### config.mk
export PLATFORM = asap7
export DESIGN_NAME = q_update
export DESIGN_NICKNAME = d
export VERILOG_FILES = /design/src/rtl/q_update.sv
export SDC_FILE = /design/constraint.sdc
export NUM_CORES = 1
export LEC_CHECK = 0
export BUFFER_PORTS_ARGS = -buffer_cell BUFx2_ASAP7_75t_R
export CELL_PAD_IN_SITES_DETAIL_PLACEMENT = 1
export CELL_PAD_IN_SITES_GLOBAL_PLACEMENT = 1
export CORE_MARGIN = 3
export CORE_UTILIZATION = 40
export CORNER = WC
export CTS_BUF_LIST = BUFx16f_ASAP7_75t_R
export CTS_CLUSTER_SIZE = 25
export DETAILED_ROUTE_END_ITERATION = 10
export PLACE_DENSITY_LB_ADDON = 0.1
export SYNTH_ARGS = -nofsm -noshare
export SYNTH_HDL_FRONTEND = slang
export SYNTH_SLANG_ARGS = --single-unit
### constraint.sdc
# times in ps, capacitances in fF
create_clock -name clk -period 2110 [get_ports clk]
set_clock_uncertainty 10 [all_clocks]
set_input_delay 211 -clock clk [delete_from_list [all_inputs] [get_ports clk]]
set_output_delay 211 -clock clk [all_outputs]
set_load 5 [all_outputs]
### src/rtl/q_update.sv
// Q-table write-back unit: read Q(s,a), apply the Q-learning update, write it back.
// Define Q_UPDATE_SAT_EN to clamp the new value instead of wrapping it.
module q_update #(
   parameter int STATE_W     = 15,
   parameter int ADDR_W      = 18,
   parameter int ALPHA_SHIFT = 2,
   parameter int GAMMA_SHIFT = 3
) (
   input  logic               clk,
   input  logic               rst,
   input  logic               start,
   input  logic [STATE_W-1:0] state_idx,
   input  logic [3:0]         action,
   input  logic [17:0]        reward,
   input  logic [17:0]        q_next_max,
   output logic               busy,
   output logic               done,
   output logic               err,
   output logic [ADDR_W-1:0]  mem_addr,
   output logic               mem_rd_en,
   input  logic [17:0]        mem_rdata,
   output logic               mem_wr_en,
   output logic [17:0]        mem_wdata
);

   // state   | meaning
   // S_IDLE  | waiting for start
   // S_READ  | read strobe on the Q-table port
   // S_WAIT  | read data arrives, captured into q_old
   // S_CALC  | update computed and registered as write data
   // S_WRITE | write strobe on the same address
   // S_DONE  | done pulse; a new start is accepted here as in IDLE
   typedef enum logic [2:0] {S_IDLE, S_READ, S_WAIT, S_CALC, S_WRITE, S_DONE} state_t;

   state_t              state_q, state_d;
   logic [ADDR_W-1:0]   addr_q, addr_d;
   logic                rd_en_q, rd_en_d;
   logic                wr_en_q, wr_en_d;
   logic [17:0]         wdata_q, wdata_d;
   logic                busy_q, busy_d;
   logic                done_q, done_d;
   logic                err_q, err_d;
   logic [17:0]         reward_q, reward_d;
   logic [17:0]         qnm_q, qnm_d;
   logic [17:0]         q_old_q, q_old_d;

   logic signed [19:0]  r_ext, qn_ext, qo_ext;
   logic signed [19:0]  target, delta, q_new_w;
   logic [17:0]         q_new;

   always_comb begin
      r_ext   = {{2{reward_q[17]}}, reward_q};
      qn_ext  = {{2{qnm_q[17]}}, qnm_q};
      qo_ext  = {{2{q_old_q[17]}}, q_old_q};
      target  = r_ext + qn_ext - (qn_ext >>> GAMMA_SHIFT);
      delta   = target - qo_ext;
      q_new_w = qo_ext + (delta >>> ALPHA_SHIFT);
`ifdef Q_UPDATE_SAT_EN
      if (q_new_w > 20'sd131071)
         q_new = 18'h1FFFF;
      else if (q_new_w < -20'sd131072)
         q_new = 18'h20000;
      else
         q_new = 18'(q_new_w);
`else
      q_new = 18'(q_new_w);
`endif
   end

   always_comb begin
      state_d  = state_q;
      addr_d   = addr_q;
      rd_en_d  = 1'b0;
      wr_en_d  = 1'b0;
      wdata_d  = wdata_q;
      busy_d   = busy_q;
      done_d   = 1'b0;
      err_d    = 1'b0;
      reward_d = reward_q;
      qnm_d    = qnm_q;
      q_old_d  = q_old_q;
      case (state_q)
         S_IDLE, S_DONE: begin
            state_d = S_IDLE;
            busy_d  = 1'b0;
            if (start) begin
               if (action <= 4'd8) begin
                  state_d  = S_READ;
                  addr_d   = ADDR_W'(state_idx) * ADDR_W'(9) + ADDR_W'(action);
                  rd_en_d  = 1'b1;
                  busy_d   = 1'b1;
                  reward_d = reward;
                  qnm_d    = q_next_max;
               end else begin
                  err_d = 1'b1;
               end
            end
         end
         S_READ: state_d = S_WAIT;
         S_WAIT: begin
            q_old_d = mem_rdata;
            state_d = S_CALC;
         end
         S_CALC: begin
            wdata_d = q_new;
            wr_en_d = 1'b1;
            state_d = S_WRITE;
         end
         S_WRITE: begin
            done_d  = 1'b1;
            busy_d  = 1'b0;
            state_d = S_DONE;
         end
         default: begin
            busy_d  = 1'b0;
            state_d = S_IDLE;
         end
      endcase
   end

   always_ff @(posedge clk or negedge rst) begin
      if (!rst) begin
         state_q  <= S_IDLE;
         addr_q   <= '0;
         rd_en_q  <= 1'b0;
         wr_en_q  <= 1'b0;
         wdata_q  <= '0;
         busy_q   <= 1'b0;
         done_q   <= 1'b0;
         err_q    <= 1'b0;
         reward_q <= '0;
         qnm_q    <= '0;
         q_old_q  <= '0;
      end else begin
         state_q  <= state_d;
         addr_q   <= addr_d;
         rd_en_q  <= rd_en_d;
         wr_en_q  <= wr_en_d;
         wdata_q  <= wdata_d;
         busy_q   <= busy_d;
         done_q   <= done_d;
         err_q    <= err_d;
         reward_q <= reward_d;
         qnm_q    <= qnm_d;
         q_old_q  <= q_old_d;
      end
   end

   assign busy      = busy_q;
   assign done      = done_q;
   assign err       = err_q;
   assign mem_addr  = addr_q;
   assign mem_rd_en = rd_en_q;
   assign mem_wr_en = wr_en_q;
   assign mem_wdata = wdata_q;

endmodule
After elaboration in Yosys (flattened, before gate mapping). Cells that the tools add are included.

Register bits after elaboration: 98. Output and inout bits: 41. Input port bits: 76. Logic and storage cells: 39.

Multiply operators: 1. Equal/unequal tests: 5. Reduce and logical (&&, ||, !) cells: 4. Mux-type cells: 12. Order comparisons: 1. Add/sub/neg operators: 5.

Operators by type and width (number): $sub 19x15->20 (1); $sub 20x18->20 (1); $add 18x18->19 (1); $add 18x18->18 (1); $add 18x4->18 (1); $mul 15x4->18 const B (1); $pmux 3 s5 (1); $mux 1 (10); $eq 3x2->1 const B (2); $eq 3x3->1 const B (2); $le 4x4->1 const B (1); $eq 3x1->1 const B (1); $logic_not 3->1 (1); $reduce_and 3->1 (1); $reduce_or 3->1 (1); $pmux 1 s2 (1); $reduce_or 2->1 (1).

Logic depth before layout (Yosys ltp). Gate-level depths: netlist (run 1).

Word-level depth: 4. Gate-level depth with buffers: 23. Depth with buffers taken out: 22.

Worst setup path after synthesis (run 1). Ideal clock, no wire load.

Path kind: input port to flip-flop. Start: input state_idx[0]. End: register addr_q[17] (netlist: mem_addr[17]). Library setup time: 36.2 ps. Cell stages on the path: 23. Buffers on the path: 1. Data required time: 2063.8 ps. Slack: 985.1 ps. Data arrival time: 1078.7 ps. Cells stage by stage: AND2x2 > FAx1 > NOR2x1 > FAx1 > INVx1 > AO32x1 > AO21x1 > AO21x1 > AO21x1 > AND4x1 > AO32x1 > BUFx2 > FAx1 > OA22x2 > AO221x1 > AO21x1 > AO21x1 > AO21x1 > AO21x1 > NAND2x1 > MAJx2 > NAND2x1 > AO221x1.

Word-level cells in the longest chain between the ends: 2.

Ends and longest elaborated chain: start: declaration (line 12) `input logic [STATE_W-1:0] state_idx,`; $mul 15x4->18 (line 89) `addr_d = ADDR_W'(state_idx) * ADDR_W'(9) + ADDR_W'(action);`; $add 18x4->18 (line 89); end signal: assignment (line 136) `addr_q <= addr_d;`; end: declaration (line 36) `logic [ADDR_W-1:0] addr_q, addr_d;`.

No other way between the ends. A chain may end at the register's enable or synchronous reset.

Worst setup path after layout (run 1). Ends and elaborated chain as after synthesis.

==> results.txt, run 1 <==
slew margin rel. -> 0.163
die area -> 570 um2
RSZ-0062 raised after global routing -> no
IO buf count -> 116
CTS tree -> built
worst setup path class -> in -> reg
ratio of routed vias to standard cells -> 6.71
Synth top area share -> 0.291
Hold Crit Class -> reg -> reg
Area growth, synth to finish -> 14.1%
most used cell, CP -> AO21x1
commonest non-fill, non-tap cell in the layout -> INVx1
synthesis-stage register bit count -> 98
Clock Tree Root -> BUFx16f
status -> finished clean
first-pass GRT wire length -> 4450 um
Tmin final -> 1132 ps
Die Span X -> 23.9 um
H-tree Lvls -> 3
dpl cell area -> 142 um2
Placer Congestion -> 0.545
Die Span Y -> 23.9 um
commonest cells after routing, fill and taps aside -> INVx1 (141), BUFx2 (123), AO21x1 (98), DFFASRHQNx1 (98), TIEHIx1 (98)
final worst slack -> 978 ps
largest net degree at the start of global routing -> 61
Synth area leader -> DFFASRHQNx1
critical path's slowest cell -> OA22x2
Main synth FF type -> DFFASRHQNx1
Max Transition Viols Final -> 0
Worst Path Arrival -> 1154 ps
Async S/R FF share, synth -> 1.00
num ports -> 117
vias in the first global route -> 8328
delay of the slowest cell on the worst path -> 61 ps
TritonCTS buffer count -> 9
final instance area -> 146 um2
Syn Std Cell Area -> 128 um2
drt pass-1 iters -> 4
Wirelength per Cell -> 2.26 um
Netlist cell types -> 52
drt total wl -> 2890 um
placeable core area -> 313 um2
synth warn -> 1
Max Cap Viol -> 0
GRT overflow -> 0
Resize count post-CTS -> 0
fin crit share -> 0.537
CP Data Required Time -> 2132 ps
Final Setup Violations -> 0
part of the Yosys area used for sequential elements -> 0.291
Synth area leaders -> DFFASRHQNx1 (29%), XNOR2x2 (8.7%), AO21x1 (6.7%), FAx1 (6.5%), XOR2x2 (5.1%)
Critical Path Source Type -> primary input
Bufs on Longest Clock Path -> 2
initial core utilization -> 0.409
Max FO, Critical Path -> 6
Synth Area per Inst -> 0.135 um2
worst skew pair latency -> 69 ps
ANT cells -> 0
DR DRC count -> 0
remaining antenna violation count -> 0
CTS Hold Bufs -> 0
routed vias -> 8588
share of cells above drive strength 1 -> 0.386
gr usage total -> 0.0618
CP endpoint kind -> flop
Clock Sinks -> 98
Nets -> 1262
worst reg-to-reg setup slack -> 999 ps
Hold Vio Cnt, Final -> 0
postcts setup bufs -> 0
dpl hpwl -> 2410 um
Setup TNS Final -> 0 ps
cell breakdown of the critical path -> BUFx2 > AND2x2 > FAx1 > NOR2x1 > FAx1 > INVx1 > AO32x1 > AO21x1 > AO21x1 > AO21x1 > AND4x1 > AO32x1 > FAx1 > OA22x2 > AO221x1 > AO21x1 > AO21x1 > AO21x1 > AO21x1 > NAND2x1 > MAJx2 > NAND2x1 > AO221x1
DRT iter0 DRCs -> 146
cells after synthesis -> 950
hold slack final -> 93.0 ps
worst slack at placement -> 902 ps
Site Rows -> 65
Worst-Margin Slew -> 268 ps
Reg clk slew, reported paths -> 19 ps
FMAX -> 883 MHz
-- registers in the layout, summed over array words and instances, names as in the netlist --
signal,count
qnm_q,18
mem_wr_en,1
done,1
mem_wdata,18
mem_rd_en,1
mem_addr,18
busy,1
err,1
q_old_q,18
reward_q,18
state_q,3
-- final cells by class --
class	instances	area, um2
fillers	2129	167
multi-input cells	670	81.2
flip-flops and latches	98	37.1
repair buffers	125	9.19
inverters	143	6.28
tie cells	98	4.29
well taps	130	3.79
clock buffers	9	2.89
clock inverters	7	1.06
-- cell usage after synthesis (4+ instances only) --
cell and instances:
AND3x1 48, FAx1 41, AO32x1 4, OR2x2 24
OR3x1 11, AOI211x1 4, MAJx2 26, OR4x1 10
OA21x2 50, AO221x1 4, AND4x1 8, OA211x2 10
AND4x2 5, OA31x2 8, AO211x2 5, XNOR2x2 69
AO21x1 98, AOI221x1 5, BUFx2 32, NOR2x1 38
NAND2x1 54, DFFASRHQNx1 98, AOI21x1 9, INVx1 142
NAND3x1 5, OAI21x1 10, XNOR2x1 9, OA22x2 7
XOR2x2 41, AND2x2 38
-- through the flow --
stage	instances	util
2_1_floorplan	1047	-
6_report	1280	0.466
5_1_grt	1280	0.466
3_3_place_gp	1264	0.454
3_5_place_dp	1264	0.454
4_1_cts	1280	0.466
-- final timing paths --
check	start	to	depth (start not counted)
hold / removal	mem_wdata[3]$_DFFE_PN0P_	mem_wdata[3]$_DFFE_PN0P_	2
setup / recovery	state_idx[0]	mem_addr[17]$_DFFE_PN0P_	23
hold reg to reg	mem_wdata[3]$_DFFE_PN0P_	mem_wdata[3]$_DFFE_PN0P_	2
max in group asynchronous	rst	qnm_q[9]$_DFFE_PN0P_	2
setup reg to reg	q_old_q[6]$_DFFE_PN0P_	mem_wdata[17]$_DFFE_PN0P_	14
min in group asynchronous	rst	mem_wdata[15]$_DFFE_PN0P_	1
-- kinds of logic (layout without fill, tap and decap cells) --
group | count (synthesis) | after routing | synth area share
xor+xnor | 121 | 121 | 0.153
buf+inv | 181 | 284 | 0.0739
fa+ha+maj | 67 | 67 | 0.0921
other cells | 1 | 98 | 0.000342
compound gates | 229 | 229 | 0.206
simple gates | 253 | 253 | 0.184
flops | 98 | 98 | 0.291
-- routing by layer --
layer | routed length, um | GRT usage | part of all wire
M2 | 1170 | 0.133 | 0.40
M7 | 0 | 0 | 0
M5 | 153 | 0.0240 | 0.053
M3 | 1280 | 0.115 | 0.44
M6 | 0 | 0 | 0
M4 | 290 | 0.0316 | 0.10
-- worst max-delay path, delay by kind of cell --
kind            cells  cell delay, ps
simple gates        5             155
compound gates     12             524
fa+ha+maj           4             203
buf+inv             2              59
Power of run 1 is left out: the tool's default activity adds up to more than one toggle a clock period on the data nets, which glitch-free logic cannot reach.
==> inputs of run 2 (changes only) <==
==> constraint.sdc (replaced) <==
# times in ps, capacitances in fF
create_clock -name clk -period 1070 [get_ports clk]
set_clock_uncertainty 10 [all_clocks]
set_input_delay 107 -clock clk [delete_from_list [all_inputs] [get_ports clk]]
set_output_delay 107 -clock clk [all_outputs]
set_load 5 [all_outputs]
==> results.txt, run 2 (synthesis gave the netlist of run 1 again) <==
drt total wl -> 2930 um (+1.2%)
commonest non-fill, non-tap cell in the layout -> BUFx2
vias in the first global route -> 8451 (+1.5%)
slew margin rel. -> 0.182 (+0.0186)
CTS tree -> built
ANT cells -> 0 (unchanged)
Area growth, synth to finish -> 16.1%
crit path buf inv count -> 1 (-1)
storage element area -> 37.1 um2 (unchanged)
Clock Sinks -> 98 (unchanged)
num ports -> 117 (unchanged)
Worst-Margin Slew -> 262 ps (-5.97 ps)
Clock Tree Root -> BUFx16f
DR WL M4 -> 323 um (+11%)
DR DRC count -> 0 (unchanged)
remaining antenna violation count -> 0 (unchanged)
Crit path max-delay family -> adder cells
placeable core area -> 313 um2 (unchanged)
Critical Path Source Type -> flop
critical path's slowest cell -> FAx1
Worst R2R End -> mem_wdata[17]$_DFFE_PN0P_
cell breakdown of the critical path -> FAx1 > INVx1 > FAx1 > XOR2x2 > AND4x2 > AO221x2 > AOI211x1 > MAJx2 > XNOR2x1 > MAJx2 > AO33x2 > AOI211x1 > XNOR2x1 > AO21x2
Max FO, Critical Path -> 5 (-1)
GRT overflow -> 0 (unchanged)
Max Cap Viol -> 0 (unchanged)
routed vias -> 8782 (+2.3%)
final worst slack -> 43.1 ps (-935 ps)
Nets -> 1295 (+2.6%)
area of the multi-input gates -> 81.2 um2 (unchanged)
dpl hpwl -> 2460 um (+2.0%)
Hold Crit Class -> in -> async
IO buf count -> 116 (unchanged)
worst setup path class -> reg -> reg
Worst Path Arrival -> 1054 ps (-100 ps)
hold slack final -> 48.1 ps (-44.9 ps)
share of cells above drive strength 1 -> 0.403 (+0.0171)
worst skew pair latency -> 70 ps (about the same)
WL M3 -> 1310 um (+2.4%)
Bufs on Longest Clock Path -> 2 (unchanged)
gr usage total -> 0.0628 (+0.000981)
status -> finished clean
Wirelength per Cell -> 2.23 um (-1.3%)
Setup TNS Final -> 0 ps (unchanged)
Site Rows -> 65 (unchanged)
H-tree Lvls -> 3 (unchanged)
Max Transition Viols Final -> 0 (unchanged)
fin util -> 0.475 (+0.00844)
initial core utilization -> 0.409 (unchanged)
Die Span Y -> 23.9 um (unchanged)
FF-to-FF Start -> q_old_q[4]$_DFFE_PN0P_
Resize count post-CTS -> 0 (unchanged)
drt pass-1 iters -> 4 (unchanged)
CP Data Required Time -> 1097 ps (-1035 ps)
DRT iter0 DRCs -> 212 (+45%)
Final Setup Violations -> 0 (unchanged)
FMAX -> 974 MHz
Die Span X -> 23.9 um (unchanged)
worst slack at placement -> -13.2 ps (-915 ps)
largest net degree at the start of global routing -> 67 (+9.8%)
Fillers -> 2121 (-0.38%)
postcts setup bufs -> 0 (unchanged)
ratio of routed vias to standard cells -> 6.69 (-0.31%)
M2 wire length -> 1140 um (-2.1%)
CTS Hold Bufs -> 0 (unchanged)
Reg clk slew, reported paths -> 19 ps (about the same)
delay of the slowest cell on the worst path -> 163 ps (+102 ps)
fin crit share -> 0.960
TritonCTS buffer count -> 9 (unchanged)
Hold Vio Cnt, Final -> 0 (unchanged)
Placer Congestion -> 0.546 (+0.13%)
Worst R2R Path Depth -> 14 (unchanged)
CP endpoint kind -> flop
first-pass GRT wire length -> 4550 um (+2.2%)
commonest cells after routing, fill and taps aside -> BUFx2 (155), INVx1 (141), AO21x1 (98), DFFASRHQNx1 (98), TIEHIx1 (98)
die area -> 570 um2 (unchanged)
worst reg-to-reg setup slack -> 43 ps (-955 ps)
Tmin final -> 1027 ps
RSZ-0062 raised after global routing -> no
==> run 2: changes by cell type in the layout (fill, tap and decap cells not counted) <==
cell,previous run,this run
INVx5,1,0
CKINVDCx6p67,1,2
INVx3,0,2
BUFx3,0,1
INVx6,1,0
BUFx2,123,155
INVx2,5,4
==> run 2: routing by layer <==
layer | vias up | global-route usage
M1 | 3402 | -
M2 | 4994 | 0.135
M3 | 308 | 0.117
M4 | 76 | 0.0333
M5 | 2 | 0.0227
M6 | 0 | 0
M7 | - | 0
==> run 2: how the worst max path moves through the flow <==
stage / start / end / slack [ps] / cells past startpoint
after floorplan: state_idx[0] / mem_addr[17]$_DFFE_PN0P_ / 49 / 23
after global placement: state_idx[3] / mem_addr[17]$_DFFE_PN0P_ / 6 / 22
after detailed placement: state_idx[3] / mem_addr[17]$_DFFE_PN0P_ / -13 / 22
after CTS: q_old_q[4]$_DFFE_PN0P_ / mem_wdata[17]$_DFFE_PN0P_ / 35 / 14
after global routing: reward_q[8]$_DFFE_PN0P_ / mem_wdata[17]$_DFFE_PN0P_ / 2 / 15
final: q_old_q[4]$_DFFE_PN0P_ / mem_wdata[17]$_DFFE_PN0P_ / 43 / 14
==> run 2: cell type report <==
type | instances | share of cell area
multi-input cells | 670 | 0.547
tie cells | 98 | 0.0289
clock inverters | 7 | 0.00864
flip-flops and latches | 98 | 0.250
repair buffers | 158 | 0.0781
inverters | 143 | 0.0423
clock buffers | 9 | 0.0194
well taps | 130 | 0.0255
==> run 2: worst register-to-register path: cells and delay by family, from the launching register on <==
family	cells	stage delay, ps
simple gates	1	62
fa+ha+maj	4	355
xor+xnor	3	180
compound gates	5	245
buf+inv	1	28
flops	1	115
==> run 2: metrics by stage <==
| stage | cell area (um2) | instances |
|---|---|---|
| 2_1_floorplan | 132 | 1047 |
| 3_3_place_gp | 144 | 1294 |
| 3_5_place_dp | 144 | 1294 |
| 4_1_cts | 148 | 1310 |
| 5_1_grt | 149 | 1313 |
| 6_report | 149 | 1313 |
Power of run 2 is left out for the same reason.
==> inputs of run 3 (changes only) <==
--- a/config.mk
+++ b/config.mk
@@ -14,7 +14,7 @@
 export CTS_BUF_LIST = BUFx16f_ASAP7_75t_R
 export CTS_CLUSTER_SIZE = 25
 export DETAILED_ROUTE_END_ITERATION = 10
-export PLACE_DENSITY_LB_ADDON = 0.1
+export PLACE_DENSITY_LB_ADDON = 0.15
 export SYNTH_ARGS = -nofsm -noshare
 export SYNTH_HDL_FRONTEND = slang
 export SYNTH_SLANG_ARGS = --single-unit
==> results.txt, run 3 (synthesis gave the netlist of run 1 again) <==
status -> finished clean
RSZ-0062 raised after global routing -> no
CTS Hold Bufs -> 0 (unchanged)
Fillers -> 2111 (-0.47%)
Hold Crit Class -> in -> reg
dpl hpwl -> 2450 um (-0.43%)
FF-to-FF Start -> q_old_q[2]$_DFFE_PN0P_
ratio of routed vias to standard cells -> 6.69 (about the same)
DRT iter0 DRCs -> 215 (+1.4%)
Area growth, synth to finish -> 15.6%
Worst R2R End -> mem_wdata[15]$_DFFE_PN0P_
die area -> 570 um2 (unchanged)
CTS tree -> built
share of cells above drive strength 1 -> 0.398 (-0.00491)
H-tree Lvls -> 3 (unchanged)
Hold Vio Cnt, Final -> 0 (unchanged)
CP Data Required Time -> 1120 ps (+22 ps)
Clock Tree Root -> BUFx16f
remaining antenna violation count -> 0 (unchanged)
dpl cell area -> 144 um2 (-0.27%)
Site Rows -> 65 (unchanged)
routed vias -> 8724 (-0.66%)
ANT cells -> 0 (unchanged)
worst setup path class -> reg -> reg
fin crit share -> 0.967 (+0.00768)
commonest non-fill, non-tap cell in the layout -> BUFx2
Resize count post-CTS -> 0 (unchanged)
Final Setup Violations -> 0 (unchanged)
Critical Path Source Type -> flop
placed instance count -> 1289 (-0.39%)
commonest cells after routing, fill and taps aside -> BUFx2 (148), INVx1 (142), AO21x1 (98), DFFASRHQNx1 (98), TIEHIx1 (98)
Setup TNS Final -> 0 ps (unchanged)
Bufs on Longest Clock Path -> 2 (unchanged)
Reg clk slew, reported paths -> 21 ps (+2 ps)
Die Span Y -> 23.9 um (unchanged)
Setup crit start -> q_old_q[2]$_DFFE_PN0P_
GRT overflow -> 0 (unchanged)
drt total wl -> 2910 um (-0.72%)
FMAX -> 966 MHz (-0.79%)
Tmin final -> 1035 ps (+8.22 ps)
placeable core area -> 313 um2 (unchanged)
vias in the first global route -> 8441 (-0.12%)
num ports -> 117 (unchanged)
Placer Congestion -> 0.535 (-2.0%)
drt pass-1 iters -> 4 (unchanged)
postcts setup bufs -> 0 (unchanged)
post-route insts no fill -> 1305 (-0.61%)
TritonCTS buffer count -> 9 (unchanged)
Max FO, Critical Path -> 4 (-1)
first-pass GRT wire length -> 4460 um (-2.0%)
Max Transition Viols Final -> 0 (unchanged)
Clock Sinks -> 98 (unchanged)
Worst R2R Path Depth -> 16 (+2)
largest net degree at the start of global routing -> 59 (-12%)
Max Cap Viol -> 0 (unchanged)
DR DRC count -> 0 (unchanged)
Worst-Margin Slew -> 251 ps (-10.6 ps)
initial core utilization -> 0.409 (unchanged)
Critical Path End -> mem_wdata[15]$_DFFE_PN0P_
Wirelength per Cell -> 2.23 um (-0.11%)
fin util -> 0.473 (-0.00210)
worst skew pair latency -> 72 ps (+3 ps)
CP endpoint kind -> flop
worst reg-to-reg setup slack -> 35 ps (-8 ps)
Nets -> 1287 (-0.62%)
IO buf count -> 116 (unchanged)
Die Span X -> 23.9 um (unchanged)
gr usage total -> 0.0618 (-0.00106)
Worst Path Arrival -> 1085 ps (+31 ps)
final instance area -> 148 um2 (-0.44%)
slew margin rel. -> 0.215 (+0.0331)
run 3: layout make-up:
type                            count  area (um2)  share of cell area
Multi-Input combinational cell    670        81.2               0.549
Sequential cell                    98        37.1               0.251
Timing Repair Buffer              150        11.0              0.0742
Inverter                          143        6.28              0.0425
Tie cell                           98        4.29              0.0290
Tap cell                          130        3.79              0.0256
Clock buffer                        9        2.89              0.0195
Clock inverter                      7        1.25             0.00848
run 3: how the worst min path moves through the flow:
stage                     slack [ps]                     start                       end  depth (start not counted)
after floorplan                   69                       rst          busy$_DFFE_PN0N_                          0
after global placement            93  mem_wdata[5]$_DFFE_PN0P_  mem_wdata[5]$_DFFE_PN0P_                          2
after detailed placement          93  mem_wdata[3]$_DFFE_PN0P_  mem_wdata[3]$_DFFE_PN0P_                          2
after CTS                         53             q_next_max[0]      qnm_q[0]$_DFFE_PN0P_                          2
after global routing              55                 reward[1]   reward_q[1]$_DFFE_PN0P_                          2
final                             56             q_next_max[0]      qnm_q[0]$_DFFE_PN0P_                          2
run 3: through the flow:
step	hold slack (ps)	setup slack, ps
final	55.8	34.8
after global routing	55.2	0.0887
after CTS	52.7	33.3
after detailed placement	92.5	-2.25
after global placement	92.7	14.5
after floorplan	68.8	49.1
run 3: critical path, cell delays in order, from the launching register on:
cell         delay [ps]
DFFASRHQNx1         120
FAx1                 79
INVx1                30
FAx1                144
OA22x2               74
AO22x1               60
XNOR2x2              54
FAx1                 34
INVx1                30
FAx1                 42
MAJx2                63
OA21x2               41
OR4x2                75
AOI21x1              32
NOR3x1               45
OR4x1                63
AND3x1               27
run 3: layer usage:
layer	global-route usage	wire [um]	vias to the layer above
M1	-	-	3393
M2	0.130	1130	4946
M6	0	0	0
M5	0.0262	162	0
M3	0.119	1340	300
M7	0	0	-
M4	0.0270	272	85
Power of run 3 is left out for the same reason.
